### config.mk
export PLATFORM = asap7
export DESIGN_NAME = mem_bus_ctrl
export DESIGN_NICKNAME = d
export VERILOG_FILES = /design/src/rtl/mem_bus_ctrl_pkg.sv /design/src/rtl/mbc_timeout_cnt.sv /design/src/rtl/mem_bus_ctrl.sv
export SDC_FILE = /design/constraint.sdc
export NUM_CORES = 1
export LEC_CHECK = 0
export BUFFER_PORTS_ARGS = -buffer_cell BUFx4_ASAP7_75t_R
export CORE_ASPECT_RATIO = 1.25
export CORE_MARGIN = 0.75
export CORE_UTILIZATION = 42
export CORNER = TC
export CTS_CLUSTER_SIZE = 20
export DETAILED_ROUTE_END_ITERATION = 6
export GPL_TIMING_DRIVEN = 0
export PLACE_DENSITY_LB_ADDON = 0.05
export SYNTH_ARGS = -nofsm -noshare
export SYNTH_HDL_FRONTEND = slang
export SYNTH_HIERARCHICAL = 1
export SYNTH_MINIMUM_KEEP_SIZE = 0
export SYNTH_SLANG_ARGS = --single-unit
### constraint.sdc
# times in ps, capacitances in fF
create_clock -name clk -period 800 [get_ports clk]
set_input_delay 0 -clock clk [delete_from_list [all_inputs] [get_ports clk]]
set_output_delay 0 -clock clk [all_outputs]
set_load 3 [all_outputs]
### src/rtl/mem_bus_ctrl_pkg.sv
// Shared types and constants for the data-memory bus master.
package mem_bus_ctrl_pkg;

    localparam int REG_DATA_WIDTH          = 32;
    localparam int BYTE_SLCT_WIDTH         = 4;
    localparam int MEM_BUS_TIMEOUT_DEFAULT = 16;
    localparam int TMO_CNT_WIDTH           = 8;

    // Bus FSM encodings; exposed on the debug port of the top.
    typedef enum logic [1:0] {
        MBC_IDLE = 2'd0,
        MBC_REQ  = 2'd1,
        MBC_DONE = 2'd2
    } mbc_state_e;

    // Word-align a byte address by clearing the two lane-select bits.
    function automatic logic [REG_DATA_WIDTH-1:0] word_align(
        input logic [REG_DATA_WIDTH-1:0] byte_addr
    );
        return byte_addr & ~REG_DATA_WIDTH'(3);
    endfunction

endpackage

### src/rtl/mbc_timeout_cnt.sv
// Cycle counter for the request phase; flags when the configured limit is reached.
module mbc_timeout_cnt
    import mem_bus_ctrl_pkg::*;
(
    input  logic                     clk,
    input  logic                     rst,
    input  logic                     clr,
    input  logic                     en,
    input  logic [TMO_CNT_WIDTH-1:0] limit,
    output logic                     expire
);

    logic [TMO_CNT_WIDTH-1:0] count;

    // Count request cycles; clear has priority so the next request starts at zero.
    always_ff @(posedge clk or negedge rst) begin
        if (!rst) begin
            count <= '0;
        end else if (clr) begin
            count <= '0;
        end else if (en) begin
            count <= count + 1'b1;
        end
    end

    // Expiry is only meaningful while counting; the caller qualifies it with state.
    assign expire = (count == limit);

endmodule

### src/rtl/mem_bus_ctrl.sv
// Data-memory bus master behind the MEM stage: turns a load/store into one
// req/ack transaction, stalls the pipeline meanwhile and returns the raw word.
//
// Bus handshake: bus_req is registered and, once raised, it and every other
// bus_* output hold still until the cycle in which bus_ack is seen high in
// REQ; that cycle completes the transfer (bus_err qualifies it as failed) and
// bus_req drops at the following edge. bus_ack outside REQ is ignored.
module mem_bus_ctrl
    import mem_bus_ctrl_pkg::*;
#(
    parameter int TIMEOUT_CYCLES = MEM_BUS_TIMEOUT_DEFAULT
) (
    input  logic                       clk,
    input  logic                       rst,
    input  logic                       ReadMem,
    input  logic                       WriteMem,
    input  logic [REG_DATA_WIDTH-1:0]  mem_addr,
    input  logic [BYTE_SLCT_WIDTH-1:0] byte_slct,
    input  logic [REG_DATA_WIDTH-1:0]  data_to_write_mem,
    output logic [REG_DATA_WIDTH-1:0]  raw_mem_data,
    output logic                       mem_stall,
    output logic                       mem_err,
    output logic                       bus_req,
    output logic                       bus_we,
    output logic [REG_DATA_WIDTH-1:0]  bus_addr,
    output logic [BYTE_SLCT_WIDTH-1:0] bus_be,
    output logic [REG_DATA_WIDTH-1:0]  bus_wdata,
    input  logic                       bus_ack,
    input  logic                       bus_err,
    input  logic [REG_DATA_WIDTH-1:0]  bus_rdata,
    output mbc_state_e                 state_dbg
);

    localparam logic [TMO_CNT_WIDTH-1:0] TIMEOUT_LIMIT = TMO_CNT_WIDTH'(TIMEOUT_CYCLES - 1);

    mbc_state_e state;
    mbc_state_e state_next;
    logic       access;
    logic       tmo_expire;
    logic       req_exit;

    assign access    = (ReadMem | WriteMem) & (byte_slct != '0);
    assign req_exit  = (state == MBC_REQ) & (bus_ack | tmo_expire);
    assign state_dbg = state;

    // Held low through reset so a pending access cannot freeze the pipeline.
    assign mem_stall = rst & (((state == MBC_IDLE) & access) | (state == MBC_REQ));

    mbc_timeout_cnt u_timeout_cnt (
        .clk    (clk),
        .rst    (rst),
        .clr    ((state != MBC_REQ) | req_exit),
        .en     (state == MBC_REQ),
        .limit  (TIMEOUT_LIMIT),
        .expire (tmo_expire)
    );

    // State register.
    always_ff @(posedge clk or negedge rst) begin
        if (!rst) begin
            state <= MBC_IDLE;
        end else begin
            state <= state_next;
        end
    end

    // Next-state logic: IDLE -> REQ on access, REQ -> DONE on ack or timeout, DONE lasts one cycle.
    always_comb begin
        state_next = state;
        case (state)
            MBC_IDLE: if (access) state_next = MBC_REQ;
            MBC_REQ:  if (bus_ack || tmo_expire) state_next = MBC_DONE;
            MBC_DONE: state_next = MBC_IDLE;
            default:  state_next = MBC_IDLE;
        endcase
    end

    // Bus outputs, read data and sticky error; latched request fields stay put until the next access.
    always_ff @(posedge clk or negedge rst) begin
        if (!rst) begin
            bus_req      <= 1'b0;
            bus_we       <= 1'b0;
            bus_addr     <= '0;
            bus_be       <= '0;
            bus_wdata    <= '0;
            raw_mem_data <= '0;
            mem_err      <= 1'b0;
        end else begin
            case (state)
                MBC_IDLE: begin
                    if (access) begin
                        bus_req   <= 1'b1;
                        bus_we    <= WriteMem;
                        bus_addr  <= word_align(mem_addr);
                        bus_be    <= byte_slct;
                        bus_wdata <= data_to_write_mem;
                        // Simultaneous load and store is illegal; it proceeds as a store.
                        if (ReadMem && WriteMem) begin
                            mem_err <= 1'b1;
                        end
                    end
                end
                MBC_REQ: begin
                    if (bus_ack) begin
                        bus_req <= 1'b0;
                        if (bus_err) begin
                            mem_err <= 1'b1;
                            if (!bus_we) raw_mem_data <= '0;
                        end else if (!bus_we) begin
                            raw_mem_data <= bus_rdata;
                        end
                    end else if (tmo_expire) begin
                        bus_req <= 1'b0;
                        mem_err <= 1'b1;
                        if (!bus_we) raw_mem_data <= '0;
                    end
                end
                default: ;
            endcase
        end
    end

endmodule

======== Yosys cells after proc, flatten, opt, wreduce, memory -nomap -nowiden ========
Index checks and enable logic that the tools add are counted.
Widths: inputs -> output; s select.
word-level totals
  bits in registers ....................... 111
  latch bits .............................. 0
  RAM bits ................................ 0
  bits in read-only memories .............. 0
  input port bits ......................... 106
  word-level logic and storage cells ...... 59
  memories kept ........................... 0
cells by class
  add/sub/neg operators ................... 1
  $mul .................................... 0
  div/mod/pow operators ................... 0
  order comparisons ....................... 0
  equality and inequality tests ........... 9
  shift-type cells ........................ 0
  mux-type cells .......................... 20
  bitwise gates (word level) .............. 8
  reductions and logical operators ........ 12
operators with widths
  cell                 count
  $mux 32              5
  $mux 8               2
  $add 8x1->8 const B  1
  $eq 8x4->1 const B   1
  $mux 1               8
  $ne 3x3->1 const B   2
  $reduce_and 3->1     2
  $reduce_bool 2->1    3
  $reduce_and 5->1     1
  $and 1x1->1          4
  $mux 2               2
  $ne 2x1->1 const B   2
  $ne 2x2->1 const B   2
  $or 1x1->1           4
  $pmux 1 s2           2
  $pmux 2 s2           1
  $reduce_and 2->1     2
  $reduce_bool 4->1    1
  $ne 3x2->1 const B   1
  $eq 2x1->1 const B   1
  $logic_not 2->1      1
  $logic_and 1x1->1    1
  $logic_or 1x1->1     1

======== Logic depth before layout (Yosys ltp) ========
Gate-level depths: netlist of the first run.
  depth in word-level cells ............... 5
  mapped depth ............................ 9
  gate-level depth less buffers ........... 9

======== Cells and area by module ========
Netlist of the first run, hierarchy kept.
modules (own cells, without submodules)
  module           instances  cells each  area an instance (um^2)
  mem_bus_ctrl     1          459         66.018
  mbc_timeout_cnt  1          44          7.100

======== Worst setup path before layout of the first run ========
No wires, ideal clock.
  kind .................................... register -> register
  from .................................... reg u_timeout_cnt.count[0]
  to ...................................... reg u_timeout_cnt.count[6]
  library setup time ...................... 18.9 ps
  data arrival time ....................... 338.4 ps
  required time ........................... 781.1 ps
  setup slack ............................. 442.8 ps
  cell stages (with the launch flop) ...... 10
  path buffers ............................ 0
  cell sequence ........................... DFFASRHQNx1 > XOR2x2 > AND4x1 > AND5x1 > OR2x2 > OR3x1 > NOR2x1 > OR4x1 > XOR2x2 > AND2x2
between the ends
  word-level cells in the longest chain between the ends .. 5
ends and longest elaborated chain
  what                                                RTL line               RTL
  from (decl)                                         mbc_timeout_cnt.sv:13  logic [TMO_CNT_WIDTH-1:0] count;
  from (signal assigned)                              mbc_timeout_cnt.sv:22  count <= count + 1'b1;
  $eq 8x4->1 *                                        mbc_timeout_cnt.sv:27  assign expire = (count == limit);
  net tmo_expire                                      mem_bus_ctrl.sv:39     logic tmo_expire;
  $or 1x1->1 *                                        mem_bus_ctrl.sv:43     assign req_exit = (state == MBC_REQ) & (bus_ack | tmo_expire);
  $and 1x1->1 *                                       mem_bus_ctrl.sv:43
  $or 1x1->1 *                                        mem_bus_ctrl.sv:52     .clr ((state != MBC_REQ) | req_exit),
  $mux 8 / $reduce_bool 2->1 (equally long branches)  -
Mark *: on every way through the listed nets, which the timed path passes. The rest lies on a longest branch. The select of a mux whose other input is x is not followed.
A chain may end at the register's enable or synchronous reset.

======== Final worst setup path of the first run ========
Ends and elaborated chain as after synthesis.

==> impl_metrics.ini, run 1 <==
[routing]
viasPerCell = 5.71
drcViolationCount = 0
avgRoutedWirePerCell_um = 1.60
ant_nets = 0
drt-total-wl_um = 1990
first_iter_violations = 111
route.vias.total = 7090
first_pass_iters = 4

[synth]
synth_cell_types = 28
yosys_warnings = 33
synth.yosys.seq_area_share = 0.575
synth_area_um2 = 73.1
syn_area_per_cell_um2 = 0.145
synth-seq-cells = 111
ys.flop_type = DFFASRHQNx1
async_reset_ff_frac = 1.00
syn_inst = 503

[floorplan]
num_rows = 54
start_util = 0.426
ios = 212
fp.dieW_um = 13.3
die_h_um = 16.3
die_area_um2 = 216
core_area_um2 = 172

[clock_tree]
ctsHtreeMaxLevel = 3
path_clk_slew_ps = 29
clock_sinks = 111
cts_setup_buffers = 0
cts_resized = 0
cts_tree = built
root_buffer = BUFx4
clk_path_buf_depth = 2
numCtsBuffers = 9
clock_latency_ps = 66
cts_hold_buf = 191

[sta]
skew_ps = 3.98
period_share = 0.477
timing.fmax_mhz = 2620
finalMaxSlewViolations = 0
holdWs_ps = 3.72
rsz0062_at_grt = no
tightest_slew_ps = 89.3
relSlewSlack = 0.721
post-route-min-period_ps = 382
hold_viol_final = 0
finalSetupTns_ps = 0
setup_viol = 0

[setup_path]
r2r-start = u_timeout_cnt/count[0]$_DFFE_PN0P_
endpoint_kind = register
crit_required_ps = 850
cp-start-kind = register
reg2reg_slack_ps = 418
critPathCapture = u_timeout_cnt/count[6]$_DFFE_PN0P_
worstRegToRegCells = 9
critPathArrivalTime_ps = 432
crit_start = u_timeout_cnt/count[0]$_DFFE_PN0P_
r2r-end = u_timeout_cnt/count[6]$_DFFE_PN0P_
path_class = register to register
cp_max_fo = 5

[placed_design]
dp_cells = 936
post-dp-hpwl_um = 1310
portBuffers = 207
routabilityCongestion = 0.547
placed_area_um2 = 103

[power_and_ir_drop]
powerDensity_mw_per_mm2 = 6830
leakagePower_uw = 0.101
vdd_ir_drop_max_mv = 1.67

[global_route]
grtUsageTotal = 0.108
grt_max_degree = 113
grt_pass1_wl_um = 3030
grt_pass1_vias = 6548
grt_overflow_total = 0

[layout]
multi_input_area_um2 = 23.2
fin_nets = 1234
fin_cells = 1241
syn_to_final_growth_pct = 72.3
num-fill-cells = 882
diodes = 0
drive_gt1_frac = 0.516
final_common_cell = BUFx2
register_area_um2 = 42.1
most-common-layout-cells = 306 x BUFx2, 216 x BUFx4, 115 x TIEHIx1
final_area_um2 = 126

[flow_run]
maxCapViolCount = 0

[outcome]
outcome = completed

[min_path]
hold_depth = 5
min_path_type = input pin to register
[how the worst min path moves through the flow]
stage / from / endpoint
after floorplan: rst / bus_addr[10]$_DFFE_PN0P_
after global placement: byte_slct[2] / bus_be[2]$_DFFE_PN0P_
after detailed placement: byte_slct[2] / bus_be[2]$_DFFE_PN0P_
after CTS: data_to_write_mem[21] / bus_wdata[21]$_DFFE_PN0P_
after global routing: data_to_write_mem[15] / bus_wdata[15]$_DFFE_PN0P_
final: bus_rdata[25] / raw_mem_data[25]$_DFFE_PN0P_
[report_power, final]
| part | switching [uW] | internal [uW] | leakage, uW | total, uW |
|---|---|---|---|---|
| registers | 24.3 | 257 | 0.0181 | 282 |
| clock network | 53.6 | 30.7 | 0.00193 | 84.4 |
| logic | 239 | 255 | 0.0812 | 494 |
| total | 317 | 543 | 0.101 | 860 |
[cells in the mapped netlist (all sizes together), types with 3 or more instances]
cell type,n,area share
NAND2,7,0.0092
BUF,34,0.042
AND2,9,0.012
OAI21,3,0.0048
OR3,3,0.0036
AND3,101,0.12
XOR2,11,0.024
AO21,99,0.12
DFFASRHQN,111,0.58
INV,106,0.064
OR4,3,0.0042
[state kept, by name, summed over array words and instances (netlist names)]
register             count
bus_wdata               32
raw_mem_data            32
bus_addr                30
u_timeout_cnt/count      8
bus_be                   4
state_dbg                2
bus_req                  1
bus_we                   1
mem_err                  1
[logic make-up (layout without fill, tap and decap cells)]
family	Yosys count	after routing	synth area share
AO/OA/AOI/OAI	107	107	0.133
XOR/XNOR	11	11	0.0241
buffers and inverters	140	652	0.105
flip-flops	111	111	0.575
AND/OR/NAND/NOR	131	131	0.160
other	3	121	0.00179
[metrics by stage]
stage	worst slack, ps	power [uW]	util
5_1_grt	406	890	0.734
6_report	418	860	0.734
3_3_place_gp	428	736	0.598
4_1_cts	418	848	0.688
3_5_place_dp	428	739	0.598
2_1_floorplan	443	562	-
[per-layer routing]
| layer | up-vias | global-route usage | wire length [um] |
|---|---|---|---|
| M3 | 482 | 0.240 | 1060 |
| M2 | 3740 | 0.217 | 654 |
| M6 | 0 | 0 | 0 |
| M7 | - | 0 | 0 |
| M4 | 138 | 0.0256 | 172 |
| M1 | 2730 | - | - |
| M5 | 0 | 0.0421 | 107 |
[layout make-up]
type                            instances  share of cell area
Buffer                                 34              0.0242
Clock buffer                           12              0.0101
Clock inverter                          4             0.00278
Inverter                              106              0.0369
Multi-Input combinational cell        249               0.184
Sequential cell                       111               0.334
Tap cell                              108              0.0250
Tie cell                              121              0.0420
Timing Repair Buffer                  496               0.341
[critical path: stages, from the launching register on]
cell	delay, ps
DFFASRHQNx1	80
XOR2x2	42
AND4x1	30
AND5x1	37
OR2x2	24
OR3x1	26
NOR2x1	23
OR4x1	46
XOR2x2	36
AND2x2	19
(Power assumes the default switching activity.)
==> run 2, diff against run 1 <==
clock period = 370 ps   (was 800 ps; I/O delays follow)
==> impl_metrics.ini, run 2 (synthesis results as in run 1) <==
[sta]
timing.fmax_mhz = 2780
rsz0062_at_grt = yes
setup_viol = 0
post-route-min-period_ps = 359
skew_ps = 4.01
tightest_slew_ps = 81.2
holdWs_ps = 3.85
finalMaxSlewViolations = 0
hold_viol_final = 0
relSlewSlack = 0.746
period_share = 0.971

[floorplan]
die_h_um = 16.3
fp.dieW_um = 13.3
core_area_um2 = 172
num_rows = 54
start_util = 0.426
die_area_um2 = 216
ios = 212

[clock_tree]
clock_sinks = 111
ctsHtreeMaxLevel = 3
path_clk_slew_ps = 29
clk_path_buf_depth = 2
cts_tree = built
clock_latency_ps = 66
root_buffer = BUFx4
numCtsBuffers = 9

[power_and_ir_drop]
p_comb_frac = 0.576
p_total_uw = 1860
power_switching_uw = 686
internal_power_uw = 1180
p_clk_frac = 0.098
seq_power_share = 0.327
powerDensity_mw_per_mm2 = 14700
p_sw_frac = 0.369
leakagePower_uw = 0.102
vdd_ir_drop_max_mv = 3.79

[placed_design]
dp_cells = 936
placed_area_um2 = 103
portBuffers = 207
routabilityCongestion = 0.547
post-dp-hpwl_um = 1310

[layout]
most-common-layout-cells = 303 x BUFx2, 216 x BUFx4, 115 x TIEHIx1
final_area_um2 = 126
drive_gt1_frac = 0.518
num-fill-cells = 867
final_common_cell = BUFx2
syn_to_final_growth_pct = 72.8
fin_nets = 1238
diodes = 0
top_regs = bus_wdata (32), raw_mem_data (32), bus_addr (30)
fin_cells = 1245

[global_route]
grt_max_degree = 113
grt_pass1_wl_um = 3040
grt_overflow_total = 0
grtUsageTotal = 0.108
grt_pass1_vias = 6593

[routing]
avgRoutedWirePerCell_um = 1.61
wl_m4_um = 179
viasPerCell = 5.76
ant_nets = 0
drcViolationCount = 0
wl_m2_um = 655
wl_m3_um = 1060
drt-total-wl_um = 2010
first_iter_violations = 128
first_pass_iters = 4
route.vias.total = 7169

[setup_path]
endpoint_kind = register
cp_common_cell = AND4x1
worst_path_largest_cell_delay_ps = 69
critPathArrivalTime_ps = 411
critical-path-top-delay-family = simple AND/OR/NAND/NOR gates
path_class = register to register
worstPathBufferInverterCount = 2
cp-start-kind = register
slowest_stage = DFFASRHQNx1
crit_chain = XOR2x2 > AND4x1 > AND5x1 > OR2x2 > AND4x1 > BUFx3 > AND3x1 > BUFx2 > AO21x1
cp_max_fo = 10
crit_required_ps = 421

[flow_run]
maxCapViolCount = 0

[outcome]
outcome = completed

[min_path]
min_path_type = input pin to register
-- run 2: path summary, 6_finish.rpt --
kind	startpoint	to	slack (ps)	depth (start not counted)
worst min-delay path	bus_rdata[25]	raw_mem_data[25]$_DFFE_PN0P_	4	5
worst max register to register	u_timeout_cnt/count[0]$_DFFE_PN0P_	raw_mem_data[6]$_DFFE_PN0P_	11	9
worst min register to register	bus_req$_DFFE_PN0P_	bus_req$_DFFE_PN0P_	56	1
min in group asynchronous	rst	raw_mem_data[16]$_DFFE_PN0P_	9	6
worst max-delay path	u_timeout_cnt/count[0]$_DFFE_PN0P_	raw_mem_data[6]$_DFFE_PN0P_	11	9
max in group asynchronous	rst	bus_addr[26]$_DFFE_PN0P_	232	8
-- run 2: power by group through the flow --
stage                     clock (uW)  sequential, uW  combinational, uW
final                            182             608               1070
after global routing             196             616               1120
after CTS                        186             609               1040
after detailed placement           0             621                977
after global placement             0             620                972
after floorplan                    0             615                600
-- run 2: repair_timing --
| item | 4_1_cts | 5_1_grt |
|---|---|---|
| pin swaps | 0 | 1 |
| setup buffers | 2 | 2 |
| hold buffers | 193 | 94 |
| gates resized for setup | 0 | 3 |
| setup endpoints to repair | 1 | 20 |
| endpoints found under the hold margin | 209 | 103 |
-- run 2: area by class of cell --
cell class / count / area, um2 / area share
well taps: 108 / 3.15 / 0.0249
inverters: 106 / 4.65 / 0.0368
repair buffers: 500 / 43.3 / 0.342
clock buffers: 12 / 1.27 / 0.0100
tie cells: 121 / 5.29 / 0.0419
multi-input cells: 249 / 23.2 / 0.184
clock inverters: 4 / 0.350 / 0.00277
flip-flops and latches: 111 / 42.1 / 0.333
plain buffers: 34 / 3.09 / 0.0245
-- run 2: layer usage --
layer,global-route usage,part of all wire,up-vias
M7,0,0,-
M2,0.217,0.33,3769
M1,-,-,2738
M6,0,0,0
M4,0.0256,0.089,142
M3,0.241,0.53,520
M5,0.0421,0.054,0
-- run 2: through the flow --
stage	setup TNS, ps	utilization	setup WS, ps
after detailed placement	-2.38	0.598	-2.38
after floorplan	0	-	12.8
final	0	0.736	10.9
after CTS	0	0.690	2.62
after global routing	-1.17	0.736	-1.17
after global placement	-1.86	0.598	-1.86
-- run 2: worst register-to-register path, stage by stage, from the launching register on --
cell	delay, ps
DFFASRHQNx1	69
XOR2x2	39
AND4x1	30
AND5x1	37
OR2x2	24
AND4x1	46
BUFx3	35
AND3x1	30
BUFx2	18
AO21x1	15
==> run 3, diff against run 2 <==
CORE_ASPECT_RATIO = default   (was 1.25)
==> impl_metrics.ini, run 3 (synthesis results as in run 1) <==
[setup_path]
crit_chain = XOR2x2 > AND4x1 > AND5x1 > OR2x2 > OR3x1 > NOR2x1 > OR4x1 > XOR2x2 > AND2x2
critical-path-top-delay-family = simple AND/OR/NAND/NOR gates
reg2reg_slack_ps = 7
worst_path_largest_cell_delay_ps = 76
worstRegToRegCells = 9
endpoint_kind = register
r2r-end = u_timeout_cnt/count[6]$_DFFE_PN0P_
critPathCapture = u_timeout_cnt/count[6]$_DFFE_PN0P_
path_class = register to register
cp_max_fo = 3
crit_required_ps = 420
cp_common_cell = XOR2x2
crit_start = u_timeout_cnt/count[3]$_DFFE_PN0P_
r2r-start = u_timeout_cnt/count[3]$_DFFE_PN0P_
cp-start-kind = register
worstPathBufferInverterCount = 0
critPathArrivalTime_ps = 413
slowest_stage = DFFASRHQNx1
worst-path-stages = 9

[routing]
drcViolationCount = 0
first_pass_iters = 4
wl_m2_um = 633
ant_nets = 0
first_iter_violations = 131
top_layer = M7
viasPerCell = 5.87
avgRoutedWirePerCell_um = 1.65
route.vias.total = 7095
wl_m4_um = 223
drt-total-wl_um = 1990
wl_m3_um = 1020

[global_route]
grtUsageTotal = 0.109
grt_max_degree = 113
grt_overflow_total = 0
grt_pass1_wl_um = 3040
grt_pass1_vias = 6622

[layout]
post-route-util = 0.729
diodes = 0
final_common_cell = BUFx2
fin_nets = 1215
top_regs = bus_wdata (32), raw_mem_data (32), bus_addr (30)
syn_to_final_growth_pct = 70.2
most-common-layout-cells = 282 x BUFx2, 216 x BUFx4, 115 x TIEHIx1
final_area_um2 = 124
num-fill-cells = 825
drive_gt1_frac = 0.508

[placed_design]
post-dp-hpwl_um = 1290
placed_area_um2 = 102
dp_slack_ps = -2.34
portBuffers = 207
routabilityCongestion = 0.581

[power_and_ir_drop]
vdd_ir_drop_max_mv = 3.86
powerDensity_mw_per_mm2 = 15000
leakagePower_uw = 0.0989

[sta]
timing.final.ws_setup_ps = 7.33
finalMaxSlewViolations = 0
timing.fmax_mhz = 2760
skew_ps = 3.92
period_share = 0.980
hold_viol_final = 0
tightest_slew_ps = 90.1
setup_viol = 0
relSlewSlack = 0.719
holdWs_ps = 1.44
rsz0062_at_grt = no
post-route-min-period_ps = 363

[floorplan]
die_area_um2 = 216
die_h_um = 14.7
num_rows = 48
fp.dieW_um = 14.7
core_area_um2 = 171
ios = 212
start_util = 0.428

[clock_tree]
clock_latency_ps = 66
numCtsBuffers = 9
path_clk_slew_ps = 31
cts_resized = 0
clk_path_buf_depth = 2
ctsHtreeMaxLevel = 3
clock_sinks = 111
cts_tree = built
root_buffer = BUFx4

[min_path]
min_path_type = input pin to register

[flow_run]
maxCapViolCount = 0

[outcome]
outcome = completed
[run 3: changes by cell type in the layout (fill, tap and decap cells not counted), sizes merged]
cell and change:
BUF -23, INV -1
[run 3: power breakdown]
part           switching (uW)  total (uW)  internal, uW
clock                     115         197          82.4
sequential               52.4         609           556
combinational             519        1060           545
total                     686        1870          1180
[run 3: repair_timing]
| item | CTS | global route |
|---|---|---|
| setup buffers | 2 | 1 |
| endpoints found under the setup margin | 1 | 2 |
| pin swaps | 1 | 1 |
| hold endpoints to repair | 183 | 103 |
| hold buffers | 190 | 75 |
[run 3: worst min-delay path, stage by stage]
cell,delay [ps]
BUFx2,15
BUFx4,24
BUFx2,18
AND3x1,14
AO21x1,17
[run 3: metal layers]
layer | vias up | GRT usage
M2 | 3671 | 0.234
M4 | 142 | 0.0282
M5 | 2 | 0.0429
M6 | 2 | 0
M7 | - | 0
M3 | 587 | 0.229
M1 | 2691 | -
[run 3: how the worst min path moves through the flow]
stage                  start                           end  slack [ps]  depth (start not counted)
2_1_floorplan            rst      bus_addr[10]$_DFFE_PN0P_         -21                          0
5_1_grt        bus_rdata[14]  raw_mem_data[14]$_DFFE_PN0P_        -0.9                          5
4_1_cts         bus_rdata[0]   raw_mem_data[0]$_DFFE_PN0P_         -32                          3
6_report       bus_rdata[14]  raw_mem_data[14]$_DFFE_PN0P_           1                          5
3_3_place_gp    byte_slct[2]         bus_be[2]$_DFFE_PN0P_          36                          2
3_5_place_dp    byte_slct[2]         bus_be[2]$_DFFE_PN0P_          36                          2
[run 3: area by class of cell]
class | instances | area (um2) | area share
Timing Repair Buffer | 477 | 41.6 | 0.334
Clock buffer | 12 | 1.53 | 0.0123
Clock inverter | 3 | 0.277 | 0.00223
Inverter | 106 | 4.65 | 0.0374
Sequential cell | 111 | 42.1 | 0.338
Tap cell | 96 | 2.80 | 0.0225
Tie cell | 121 | 5.29 | 0.0425
Buffer | 34 | 3.05 | 0.0245
Multi-Input combinational cell | 249 | 23.2 | 0.186
[run 3: metrics by stage]
step | std cells | power [uW] | TNS, ps
after global routing | 1209 | 1930 | 0
after floorplan | 621 | 1210 | 0
after CTS | 1131 | 1850 | 0
after global placement | 924 | 1590 | -1.12
final | 1209 | 1870 | 0
after detailed placement | 924 | 1600 | -2.34
